===== src/rtl/seg_display_driver_if.sv =====
// Bundle between the calculator result producer and the 6-digit display driver.
interface seg_display_driver_if;
  logic [15:0] value;
  logic        sign;
  logic        hex_mode;
  logic        busy;
  logic [5:0]  an;
  logic [6:0]  seg;

  modport master (
    output value, sign, hex_mode,
    input  busy, an, seg
  );

  modport slave (
    input  value, sign, hex_mode,
    output busy, an, seg
  );
endinterface


===== src/rtl/seg_display_driver.sv =====
// Converts a 16-bit magnitude to BCD (double dabble) or raw hex, and scans it
// onto a 6-digit common-anode 7-segment display with the sign on digit 5.
module seg_display_driver #(
  parameter int SCAN_DIV = 250
) (
  input logic clk_prs,
  input logic reset,
  seg_display_driver_if.slave bus
);

  localparam int PW = $clog2(SCAN_DIV) + 1;

  localparam logic [6:0] SEG_BLANK = 7'b1111111;
  localparam logic [6:0] SEG_MINUS = 7'b0111111;

  typedef enum logic [1:0] {IDLE, CONVERT, UPDATE} state_t;

  state_t      state;
  state_t      state_next;
  logic        capture;
  logic        shift_en;
  logic        load_disp;

  logic [15:0] snap_value;
  logic        snap_sign;
  logic        snap_hex;
  logic        snap_valid;

  logic [15:0] shreg;
  logic [19:0] bcd;
  logic [19:0] bcd_adj;
  logic [3:0]  bit_cnt;

  logic [6:0]  disp      [6];
  logic [6:0]  disp_next [6];
  logic        leading;

  logic [PW-1:0] presc;
  logic [2:0]    idx;
  logic [2:0]    idx_next;
  logic [5:0]    an_r;
  logic [6:0]    seg_r;

  function automatic logic [6:0] seg_code(input logic [3:0] n);
    case (n)
      4'h0:    seg_code = 7'b1000000;
      4'h1:    seg_code = 7'b1111001;
      4'h2:    seg_code = 7'b0100100;
      4'h3:    seg_code = 7'b0110000;
      4'h4:    seg_code = 7'b0011001;
      4'h5:    seg_code = 7'b0010010;
      4'h6:    seg_code = 7'b0000010;
      4'h7:    seg_code = 7'b1111000;
      4'h8:    seg_code = 7'b0000000;
      4'h9:    seg_code = 7'b0010000;
      4'hA:    seg_code = 7'b0001000;
      4'hB:    seg_code = 7'b0000011;
      4'hC:    seg_code = 7'b1000110;
      4'hD:    seg_code = 7'b0100001;
      4'hE:    seg_code = 7'b0000110;
      4'hF:    seg_code = 7'b0001110;
      default: seg_code = SEG_BLANK;
    endcase
  endfunction

  // FSM state register
  always_ff @(posedge clk_prs or posedge reset) begin
    if (reset) state <= IDLE;
    else       state <= state_next;
  end

  // Next-state and control strobes; a new snapshot is taken only from IDLE
  always_comb begin
    state_next = state;
    capture    = 1'b0;
    shift_en   = 1'b0;
    load_disp  = 1'b0;
    case (state)
      IDLE: begin
        if (!snap_valid || (bus.value != snap_value) ||
            (bus.sign != snap_sign) || (bus.hex_mode != snap_hex)) begin
          capture    = 1'b1;
          state_next = CONVERT;
        end
      end
      CONVERT: begin
        shift_en = 1'b1;
        if (bit_cnt == 4'd15) state_next = UPDATE;
      end
      UPDATE: begin
        load_disp  = 1'b1;
        state_next = IDLE;
      end
      default: state_next = IDLE;
    endcase
  end

  assign bus.busy = (state != IDLE);

  // Add 3 to every BCD nibble that is 5 or more before the shift
  always_comb begin
    bcd_adj = bcd;
    for (int i = 0; i < 5; i++) begin
      if (bcd[4*i +: 4] >= 4'd5) bcd_adj[4*i +: 4] = bcd[4*i +: 4] + 4'd3;
    end
  end

  // Snapshot capture and the double-dabble shift datapath
  always_ff @(posedge clk_prs or posedge reset) begin
    if (reset) begin
      snap_value <= '0;
      snap_sign  <= 1'b0;
      snap_hex   <= 1'b0;
      snap_valid <= 1'b0;
      shreg      <= '0;
      bcd        <= '0;
      bit_cnt    <= '0;
    end else if (capture) begin
      snap_value <= bus.value;
      snap_sign  <= bus.sign;
      snap_hex   <= bus.hex_mode;
      snap_valid <= 1'b1;
      shreg      <= bus.value;
      bcd        <= '0;
      bit_cnt    <= '0;
    end else if (shift_en) begin
      bcd     <= {bcd_adj[18:0], shreg[15]};
      shreg   <= {shreg[14:0], 1'b0};
      bit_cnt <= bit_cnt + 4'd1;
    end
  end

  // Frame contents to load: hex nibbles, or BCD with leading-zero blanking and sign
  always_comb begin
    leading = 1'b1;
    for (int i = 0; i < 6; i++) disp_next[i] = SEG_BLANK;
    if (snap_hex) begin
      for (int i = 0; i < 4; i++) disp_next[i] = seg_code(snap_value[4*i +: 4]);
    end else begin
      disp_next[0] = seg_code(bcd[3:0]);
      for (int i = 4; i >= 1; i--) begin
        if (bcd[4*i +: 4] != 4'd0) leading = 1'b0;
        if (!leading) disp_next[i] = seg_code(bcd[4*i +: 4]);
      end
      if (!snap_sign) disp_next[5] = SEG_MINUS;
    end
  end

  // Display registers change only in UPDATE so the scan never sees a partial frame
  always_ff @(posedge clk_prs or posedge reset) begin
    if (reset) begin
      for (int i = 0; i < 6; i++) disp[i] <= SEG_BLANK;
    end else if (load_disp) begin
      for (int i = 0; i < 6; i++) disp[i] <= disp_next[i];
    end
  end

  assign idx_next = (idx == 3'd5) ? 3'd0 : idx + 3'd1;

  // Free-running digit scan; an, seg and the index all move on the prescaler wrap
  always_ff @(posedge clk_prs or posedge reset) begin
    if (reset) begin
      presc <= '0;
      idx   <= '0;
      an_r  <= '1;
      seg_r <= SEG_BLANK;
    end else if (presc == PW'(SCAN_DIV - 1)) begin
      presc <= '0;
      idx   <= idx_next;
      an_r  <= ~(6'b000001 << idx_next);
      seg_r <= disp[idx_next];
    end else begin
      presc <= presc + PW'(1);
    end
  end

  assign bus.an  = an_r;
  assign bus.seg = seg_r;

endmodule


===== src/flat_wrapper.sv =====
// flat-port wrapper written by rule: the top's interface ports become plain ports
module seg_display_driver_flat 
#(
  parameter int SCAN_DIV = 250
)
  (clk_prs, reset, bus_value, bus_sign, bus_hex_mode, bus_busy, bus_an, bus_seg);
  seg_display_driver_if bus_i ();
  input logic clk_prs;
  input logic reset;
  input wire logic [$bits(bus_i.value)-1:0] bus_value;
  input wire logic [$bits(bus_i.sign)-1:0] bus_sign;
  input wire logic [$bits(bus_i.hex_mode)-1:0] bus_hex_mode;
  output wire logic [$bits(bus_i.busy)-1:0] bus_busy;
  output wire logic [$bits(bus_i.an)-1:0] bus_an;
  output wire logic [$bits(bus_i.seg)-1:0] bus_seg;
  assign bus_i.value = bus_value;
  assign bus_i.sign = bus_sign;
  assign bus_i.hex_mode = bus_hex_mode;
  assign bus_busy = bus_i.busy;
  assign bus_an = bus_i.an;
  assign bus_seg = bus_i.seg;
  seg_display_driver #(.SCAN_DIV(SCAN_DIV)) u_core (.clk_prs(clk_prs), .reset(reset), .bus(bus_i));
endmodule

===== config.mk =====
export PLATFORM = ihp-sg13g2
export DESIGN_NAME = seg_display_driver_flat
export DESIGN_NICKNAME = d
export VERILOG_FILES = /design/src/rtl/seg_display_driver_if.sv /design/src/rtl/seg_display_driver.sv /design/src/flat_wrapper.sv
export SDC_FILE = /design/constraint.sdc
export NUM_CORES = 1
export LEC_CHECK = 0
export ABC_CLOCK_PERIOD_IN_PS = 4500
export BUFFER_PORTS_ARGS = -buffer_cell sg13g2_buf_2
export CAP_MARGIN = 20
export CORE_MARGIN = 24
export CORE_UTILIZATION = 67
export CTS_CLUSTER_SIZE = 7
export DETAILED_ROUTE_END_ITERATION = 7
export GPL_TIMING_DRIVEN = 0
export PLACE_DENSITY = 0.89
export SYNTH_ARGS = -nofsm -noshare
export SYNTH_HDL_FRONTEND = slang
export SYNTH_SLANG_ARGS = --single-unit
export TNS_END_PERCENT = 30

===== constraint.sdc =====
create_clock -name clk_prs -period 4.5 [get_ports clk_prs]
set_clock_uncertainty 0.2 [all_clocks]
set_input_delay 0.225 -clock clk_prs [delete_from_list [all_inputs] [get_ports clk_prs]]
set_output_delay 0.225 -clock clk_prs [all_outputs]
set_load 0.03 [all_outputs]

==> out/results.tsv, run 1 <==
metric	value	unit
Yosys cell types	35	
Overflow after GRT	0	
VDD IR-drop max	2.851	mV
initial antenna violation count	0	
Critical path destination	u_core.bcd[2]	
post-synthesis compound-gate area fraction	20.77	%
sequential area share after synthesis	40.84	%
drt pass-1 iters	5	
WL/cell	31.34	µm
Power Dens Cells	338.4	nW/µm²
TritonCTS clock tree	built	
die height	195.8	µm
FILL cells	746	
share of cells above drive strength 1	10.18	%
Worst Setup Path Type	in -> reg	
via count	8841	
CTS clk-pin slew, worst paths	0.02	ns
mux cell area share after synthesis	5.294	%
Crit. End Element	flop	
Final ANT Viol Nets	0	
crit path launch type	input port	
htree depth	5	
Synth area leaders	dfrbpq_1, o21ai_1, a21oi_1	
main flop type after synthesis	dfrbpq_1	
FP Rows	38	
area leader, netlist	dfrbpq_1	
cts bufs inserted	49	
max cap viols	0	
post-synthesis xor/xnor area fraction	4.166	%
R2R Setup Slk	2.22	ns
failing checks	fanout limit	
post-synthesis simple-gate area fraction	19.81	%
layout overhead on the synthesized area	19.17	%
Worst Path Arrival	2.32	ns
Seq cells post-synth	122	
most common cell after layout, fill and taps aside	buf_1	
Hold Crit Class	reg -> reg	
max-fanout violation count	1	
Post-CTS Setup Bufs	0	
RR Startpoint	u_core.snap_value[9]	
most frequent cells in the layout	buf_1, o21ai_1, dfrbpq_1, nand2_1	
Syn Area/Cell	14.50	µm²
syn_nets	1029	
worst slew pin tran	0.3428	ns
largest net degree at the start of global routing	17	
DRT Wirelength	37860	µm
Critical R2R Capture	u_core.bcd[2]	
Hold WS	0.07785	ns
Tap Cells	0	
Starting Density	69.14	%
DRC viols	0	
vias in the first global route	8012	
Tmin final	2.304	ns
PortBufs	33	
Antenna Cells	0	
vias per cell	7.319	
Nets	1224	
main combinational cell family by area after synthesis	compound AO/OA/AOI/OAI gates	
clk root buf	buf_8	
Mapped Area	14630	µm²
RSZ-0062 raised after global routing	false	
CTS Buffer Depth	3	
area of the core	21170	µm²
hpwl dp	25540	µm
fin. max-slew vios	0	
count of cells resized by post-cts repair	0	
initial DRC count	965	
critical path launch point	bus_value[15]	
FF-to-FF path depth	12	
Final Setup Violations	0	
Die Area	38340	µm²
final hold vios	0	
fin crit share	51.20	%
Synth top area share	40.84	%
Critical Path RT	4.52	ns
DIE WIDTH	195.8	µm
Clock Sinks	122	
first-pass GRT wire length	57520	µm
synth warn	1	
TNS Setup	0	ns
gr usage total	12.95	%
Clk Latency, worst-skew pair	0.37	ns
crit-path max FO	8	
Max Clk Rate	434.0	MHz
placer congestion estimate	0.4972	
Pleak	382.2	nW
Slew Limit Headroom	86.33	%
status	complete, but fails checks	
post-synthesis cell count	1009	
I/O pins	34	
## cell type report
| type | count | area, µm² | area share (%) |
|---|---|---|---|
| timing repair buffer | 144 | 1268 | 7.272 |
| buffer | 109 | 979.8 | 5.618 |
| clock inverter | 6 | 32.66 | 0.1873 |
| inverter | 65 | 353.8 | 2.029 |
| clock buffer | 49 | 1504 | 8.625 |
| sequential | 122 | 5977 | 34.27 |
| multi-input combinational | 713 | 7325 | 42.00 |
## critical path, stage by stage
cell	delay, ns
dlygate4sd3_1	0.36
buf_2	0.10
xnor2_1	0.12
and4_1	0.19
buf_4	0.10
buf_1	0.19
and2_1	0.15
a21oi_2	0.08
buf_8	0.09
buf_1	0.22
buf_16	0.15
buf_1	0.19
a221oi_1	0.15
## worst min-delay path by stage
stage | from | endpoint | slack (ns) | cells after the start
floorplan | u_core.presc[8] | u_core.presc[8] | 0.05 | 1
global placement | u_core.presc[8] | u_core.presc[8] | 0.06 | 1
detailed placement | u_core.presc[8] | u_core.presc[8] | 0.07 | 1
CTS | u_core.presc[8] | u_core.presc[8] | 0.07 | 1
global route | u_core.presc[8] | u_core.presc[8] | 0.08 | 1
finish | u_core.presc[8] | u_core.presc[8] | 0.08 | 1
## metrics by stage
| step | utilization, % | area (µm²) | setup WS, ns | power (mW) | instances |
|---|---|---|---|---|---|
| after floorplan | - | 14640 | 1.778 | 3.657 | 1009 |
| after global placement | 70.56 | 14930 | 0.9986 | 4.049 | 1042 |
| after detailed placement | 73.74 | 15610 | 2.264 | 4.244 | 1135 |
| after CTS | 82.39 | 17440 | 2.257 | 5.777 | 1208 |
| after global routing | 82.39 | 17440 | 2.127 | 6.144 | 1208 |
| final | 82.39 | 17440 | 2.196 | 5.903 | 1208 |
## power by group
group | internal (mW) | switching [mW]
combinational | 0.898 | 1.34
sequential | 2.01 | 0.151
clock | 1.06 | 0.447
## registers in the layout, summed over array words and instances, names as in the netlist
register / count
u_core.bit_cnt: 4
u_core.bus.seg: 7
u_core.disp: 36
u_core.idx: 3
u_core.bcd: 20
u_core.shreg: 16
u_core.snap_sign: 1
u_core.presc: 9
u_core.state: 2
u_core.snap_valid: 1
u_core.bus.an: 6
u_core.snap_value: 16
u_core.snap_hex: 1
## cell families (layout without fill, tap and decap cells)
family,Yosys count,count (layout)
AND/OR/NAND/NOR,337,337
XOR/XNOR,42,42
AO/OA/AOI/OAI,299,299
buffers and inverters,174,373
flip-flops,122,122
multiplexers,35,35
## repair_timing
action / 4_1_cts / 5_1_grt
hold buffers: 18 / 0
endpoints found under the setup margin: 0 / 0
hold endpoints to repair: 33 / 0
## cell usage after synthesis (8+ instances only)
library cell and n:
inv_1 65, nand2_1 93, a22oi_1 27, a21o_1 17, nor2_1 79, nor2b_1 24
buf_1 76, a21oi_1 79, nor3_1 24, a221oi_1 39, and2_1 32, o21ai_1 136
buf_4 9, mux2_1 28, nand3_1 18, xor2_1 25, buf_2 20, xnor2_1 17
or2_1 8, dfrbpq_1 122, nand2b_1 23, nand4_1 10
## routing by layer
| metal | track usage [%] | vias up | wire length, µm |
|---|---|---|---|
| Metal1 | - | 3980 | - |
| Metal2 | 32.82 | 4053 | 16780 |
| Metal3 | 18.16 | 768 | 15380 |
| Metal4 | 2.772 | 40 | 5476 |
| Metal5 | 0.01806 | - | 222 |
Power figures use the tool's default switching activity.
==> inputs of run 2 (changes only) <==
ABC_CLOCK_PERIOD_IN_PS = 2300   (was 4500)
CORE_UTILIZATION = 62   (was 67)
PLACE_DENSITY = 0.83   (was 0.89)
clock period = 2.3 ns   (was 4.5 ns; I/O delays follow)
==> out/results.tsv, run 2 (synthesis gave the netlist of run 1 again) <==
metric	value	unit	change
Tap Cells	0		unchanged
sw frac	31.75	%	was 32.83%
Largest Register	u_core.disp		unchanged
largest net degree at the start of global routing	17		unchanged
WL/cell	28.13	µm	was 31.34 µm
die height	201.6	µm	was 195.8 µm
Slew Limit Headroom	86.15	%	was 86.33%
CP delay by family, top	buffers and inverters		unchanged
Die Area	40660	µm²	was 38340 µm²
Top Usage Layer GRT	Metal2		unchanged
vias per cell	6.737		was 7.319
most common cell after layout, fill and taps aside	buf_1		unchanged
Worst Path Arrival	2.20	ns	was 2.32 ns
final hold vios	0		unchanged
Crit. End Element	flop		unchanged
initial antenna violation count	0		unchanged
placed cell areas	15610	µm²	about the same
Worst Setup Path Type	reg -> reg		was in -> reg
Tmin final	2.182	ns	
Non-Filler Instances	1208		unchanged
crit path launch type	flop		was input port
layout overhead on the synthesized area	19.19	%	was 19.17%
fin. max-slew vios	0		unchanged
Critical Path RT	2.32	ns	was 4.52 ns
critical path, cell by cell	buf_4 > buf_1 > xor2_1 > nor4_2 > and4_1 > buf_2 > a21oi_2 > buf_8 > buf_2 > buf_16 > buf_1 > a221oi_1		was dlygate4sd3_1 > buf_2 > xnor2_1 > and4_1 > buf_4 > buf_1 > and2_1 > a21oi_2 > buf_8 > buf_1 > buf_16 > buf_1 > a221oi_1
max cap viols	0		unchanged
PortBufs	33		unchanged
CP peak stage delay	0.20	ns	was 0.36 ns
Final WS setup	0.1180	ns	was 2.196 ns
failing checks	fanout limit		unchanged
hpwl dp	25160	µm	was 25540 µm
Overflow after GRT	0		unchanged
I/O pins	34		unchanged
Hold Crit Class	in -> async		was reg -> reg
Cell Count Post-Placement	1135		unchanged
clk root buf	buf_8		unchanged
Max Clk Rate	458.3	MHz	
most frequent cells in the layout	buf_1, o21ai_1, dfrbpq_1, nand2_1		unchanged
Metal3 Resource Use GR	17.10	%	was 18.16%
DRT Wirelength	33990	µm	was 37860 µm
cts bufs inserted	49		unchanged
CTS clk-pin slew, worst paths	0.02	ns	about the same
crit-path max FO	8		unchanged
Nets	1224		unchanged
Clk Latency, worst-skew pair	0.37	ns	about the same
area of the core	22640	µm²	was 21170 µm²
Cell Int Power	7.755	mW	was 3.965 mW
placer congestion estimate	0.4697		was 0.4972
Power Dens Cells	651.5	nW/µm²	was 338.4 nW/µm²
TNS Setup	0	ns	unchanged
Antenna Cells	0		unchanged
Metal2 usage	27.42	%	was 32.82%
drt pass-1 iters	5		unchanged
pre-CTS setup slack	0.06217	ns	was 2.264 ns
final instance area	17440	µm²	about the same
share of cells above drive strength 1	10.35	%	was 10.18%
Power Total	11.36	mW	was 5.903 mW
Starting Density	64.63	%	was 69.14%
sequential share of power	36.9	%	was 36.6%
Post-CTS Setup Bufs	0		unchanged
DRC viols	0		unchanged
GRT Metal4 Usage	0.6796	%	was 2.772%
clock power share	25.6	%	was 25.5%
gr usage total	11.01	%	was 12.95%
worst slew pin tran	0.3473	ns	was 0.3428 ns
Buf/Inv on CP	7		was 8
CTS Buffer Depth	3		unchanged
VDD IR-drop max	8.858	mV	was 2.851 mV
initial DRC count	672		was 965
Final ANT Viol Nets	0		unchanged
first-pass GRT wire length	53000	µm	was 57520 µm
vias in the first global route	7755		was 8012
CP max-delay cell	and4_1		was dlygate4sd3_1
via count	8138		was 8841
FP Rows	39		was 38
Final Setup Violations	0		unchanged
DIE WIDTH	201.6	µm	was 195.8 µm
max-fanout violation count	1		unchanged
TritonCTS clock tree	built		unchanged
htree depth	5		unchanged
switching power	3.608	mW	was 1.938 mW
max FFs per register	36		unchanged
Pleak	461.1	nW	was 382.2 nW
fin crit share	94.87	%	
Comb pwr share	37.5	%	was 37.9%
Clock Sinks	122		unchanged
RSZ-0062 raised after global routing	false		unchanged
largest registers	u_core.disp (36), u_core.bcd (20)		unchanged
status	complete, but fails checks		unchanged
[run 2: changes by cell type in the layout (fill, tap and decap cells not counted)]
| cell | previous run | this run |
|---|---|---|
| buf_1 | 169 | 168 |
| buf_2 | 53 | 54 |
| inv_2 | 0 | 1 |
| inv_1 | 71 | 70 |
[run 2: stage by stage]
stage / util, % / hold WS [ns]
floorplan: - / 0.03928
global placement: 65.96 / 0.06601
detailed placement: 68.94 / 0.06951
CTS: 77.03 / 0.07807
global route: 77.04 / 0.09272
finish: 77.04 / 0.07719
[run 2: tightest hold or removal path, stage by stage]
cell,delay [ns]
buf_2,0.06
inv_2,0.02
buf_1,0.15
buf_1,0.18
[run 2: metal layers]
layer	wire (µm)	part of all wire, %	vias up
Metal5	100	0.29	-
Metal4	2479	7.3	16
Metal3	14950	44	392
Metal2	16450	48	3752
Metal1	-	-	3978
[run 2: power groups by stage]
stage | registers, mW | clock network, mW | logic [mW]
floorplan | 4.12 | 0 | 3.03
global placement | 4.20 | 0 | 3.73
detailed placement | 4.21 | 0 | 4.07
CTS | 4.19 | 2.90 | 4.14
global route | 4.25 | 3.01 | 4.63
finish | 4.20 | 2.91 | 4.26
[run 2: path summary, 6_finish.rpt]
path | start | to | slack [ns] | depth (start not counted)
max in group asynchronous | reset | u_core.shreg[7] | 1.09 | 6
min | reset | u_core.snap_value[8] | 0.08 | 4
min in group clk_prs | u_core.presc[8] | u_core.presc[8] | 0.08 | 1
max | u_core.snap_value[9] | u_core.bcd[10] | 0.12 | 12
max reg2reg | u_core.snap_value[9] | u_core.bcd[10] | 0.12 | 12
min reg2reg | u_core.presc[8] | u_core.presc[8] | 0.08 | 1
[run 2: layout make-up]
class	instances	area, µm²
Inverter	65	355.6
Fill cell	939	5200
Sequential cell	122	5977
Timing Repair Buffer	144	1270
Multi-Input combinational cell	713	7325
Buffer	109	979.8
Clock inverter	6	32.66
Clock buffer	49	1504
[run 2: repair_timing]
item | CTS | global route
endpoints found under the hold margin | 34 | 0
hold buffers | 18 | 0
setup endpoints to repair | 0 | 7
resized for setup | 0 | 1
==> inputs of run 3 (changes only) <==
ABC_CLOCK_PERIOD_IN_PS = 2650   (was 2300)
BUFFER_PORTS_ARGS = -buffer_cell sg13g2_buf_4   (was -buffer_cell sg13g2_buf_2)
CORE_UTILIZATION = 67   (was 62)
PLACE_DENSITY = 0.89   (was 0.83)
clock period = 2.65 ns   (was 2.3 ns; I/O delays follow)
==> out/results.tsv, run 3 (synthesis gave the netlist of run 1 again) <==
metric	value	unit	change
status	complete, but fails checks		unchanged
failing checks	fanout limit		unchanged
htree depth	5		unchanged
max FFs per register	36		unchanged
area of the core	21170	µm²	was 22640 µm²
TritonCTS clock tree	built		unchanged
Power Total	10.07	mW	was 11.36 mW
vias in the first global route	8273		was 7755
Hold WS	0.07912	ns	was 0.07719 ns
Power Dens Cells	571.5	nW/µm²	was 651.5 nW/µm²
DRT Wirelength	38470	µm	was 33990 µm
Largest Register	u_core.disp		unchanged
Slew Limit Headroom	86.98	%	was 86.15%
critical path, cell by cell	buf_4 > buf_1 > xor2_1 > nor4_2 > and4_1 > buf_2 > a21oi_2 > buf_8 > buf_1 > buf_16 > buf_1 > a221oi_1		was buf_4 > buf_1 > xor2_1 > nor4_2 > and4_1 > buf_2 > a21oi_2 > buf_8 > buf_2 > buf_16 > buf_1 > a221oi_1
Crit. End Element	flop		unchanged
Final Setup Violations	0		unchanged
FF-to-FF path depth	12		unchanged
RR Startpoint	u_core.snap_value[9]		unchanged
Worst Setup Path Type	reg -> reg		unchanged
CTS clk-pin slew, worst paths	0.03	ns	was 0.02 ns
hpwl dp	25220	µm	was 25160 µm
Final WS setup	0.1696	ns	was 0.1180 ns
FP Rows	38		was 39
Buf/Inv on CP	7		unchanged
RSZ-0062 raised after global routing	false		unchanged
clk root buf	buf_8		unchanged
Worst Path Arrival	2.49	ns	was 2.20 ns
layout overhead on the synthesized area	20.44	%	was 19.19%
crit-path max FO	8		unchanged
Nets	1225		was 1224
crit path launch type	flop		unchanged
Overflow after GRT	0		unchanged
first-pass GRT wire length	59520	µm	was 53000 µm
die height	195.8	µm	was 201.6 µm
critical path launch point	u_core.snap_value[9]		unchanged
fin crit share	93.60	%	was 94.87%
Final ANT Viol Nets	0		unchanged
largest net degree at the start of global routing	17		unchanged
via count	8931		was 8138
CTS Buffer Depth	3		unchanged
drt pass-1 iters	5		unchanged
DRC viols	0		unchanged
initial DRC count	1051		was 672
gr usage total	13.40	%	was 11.01%
DIE WIDTH	195.8	µm	was 201.6 µm
Metal3 Wirelength	15870	µm	was 14950 µm
PortBufs	33		unchanged
Hold Crit Class	reg -> reg		was in -> async
CP peak stage delay	0.23	ns	was 0.20 ns
Die Area	38340	µm²	was 40660 µm²
wire length on Metal4	4830	µm	was 2479 µm
max-fanout violation count	1		unchanged
pre-CTS setup slack	0.3991	ns	was 0.06217 ns
largest registers	u_core.disp (36), u_core.bcd (20)		unchanged
Clock Sinks	122		unchanged
placer congestion estimate	0.4919		was 0.4697
max cap viols	0		unchanged
fin. max-slew vios	0		unchanged
Critical Path RT	2.66	ns	was 2.32 ns
VDD IR-drop max	8.440	mV	was 8.858 mV
worst slew pin tran	0.3264	ns	was 0.3473 ns
Tmin final	2.480	ns	was 2.182 ns
Antenna Cells	0		unchanged
most frequent cells in the layout	buf_1, o21ai_1, dfrbpq_1, nand2_1		unchanged
final hold vios	0		unchanged
cell mode on critical path	buf_1		
share of cells above drive strength 1	10.17	%	was 10.35%
vias per cell	7.387		was 6.737
Pleak	386.7	nW	was 461.1 nW
Clk Latency, worst-skew pair	0.37	ns	about the same
Tap Cells	0		unchanged
WL/cell	31.82	µm	was 28.13 µm
initial antenna violation count	0		unchanged
I/O pins	34		unchanged
most common cell after layout, fill and taps aside	buf_1		unchanged
CP delay by family, top	buffers and inverters		unchanged
Max Clk Rate	403.2	MHz	was 458.3 MHz
CP max-delay cell	buf_1		was and4_1
WHS Path Cells	1		
Starting Density	69.14	%	was 64.63%
Critical Path Stages	12		unchanged
Worst Hold Launch	u_core.presc[8]		
Metal2 Routed Length	17520	µm	was 16450 µm
cts bufs inserted	49		unchanged
==> run 3: metal layers <==
metal | vias up | global-route usage (%) | part of all wire, %
Metal1 | 3982 | - | -
Metal2 | 4141 | 34.49 | 46
Metal3 | 771 | 19.21 | 41
Metal4 | 37 | 1.787 | 13
Metal5 | - | 0.04516 | 0.64
==> run 3: final timing paths <==
path                                   end  slack [ns]
min reg2reg                u_core.presc[8]        0.08
min in group asynchronous  u_core.disp[41]        0.13
max reg2reg                  u_core.bcd[2]        0.17
min                        u_core.presc[8]        0.08
max in group asynchronous  u_core.shreg[8]        1.48
max                          u_core.bcd[2]        0.17
==> run 3: layout make-up <==
class	instances	area, µm²
plain buffers	109	979.8
clock buffers	49	1504
clock inverters	6	32.66
fillers	680	3540
inverters	65	353.8
multi-input cells	713	7325
flip-flops and latches	122	5977
repair buffers	145	1455
==> run 3: where the power goes <==
group / switching [mW] / internal (mW) / total, mW
Clock: 0.753 / 1.79 / 2.55
Combinational: 2.33 / 1.53 / 3.87
Sequential: 0.246 / 3.41 / 3.66
Total: 3.33 / 6.74 / 10.1
==> run 3: what timing repair did <==
action / in CTS / in global routing
hold buffers: 18 / 0
endpoints found under the hold margin: 34 / 0
setup buffers: 0 / 0
gates resized for setup: 0 / 0
==> run 3: worst reg2reg max path, delay by kind of cell, from the launching register on <==
family	cells	stage delay (ns)
buffers and inverters	7	1.10
and+or+nand+nor	2	0.40
AOI/OAI and AO/OA	2	0.28
DFF	1	0.20
xor gates and xnor gates	1	0.15
==> run 3: through the flow <==
step | setup TNS (ns) | std cells | area [µm²] | utilization (%)
after global placement | -88.86 | 1042 | 15110 | 71.40
after global routing | 0 | 1209 | 17630 | 83.28
after CTS | 0 | 1209 | 17630 | 83.28
after floorplan | 0 | 1009 | 14640 | -
after detailed placement | 0 | 1136 | 15800 | 74.63
final | 0 | 1209 | 17630 | 83.28
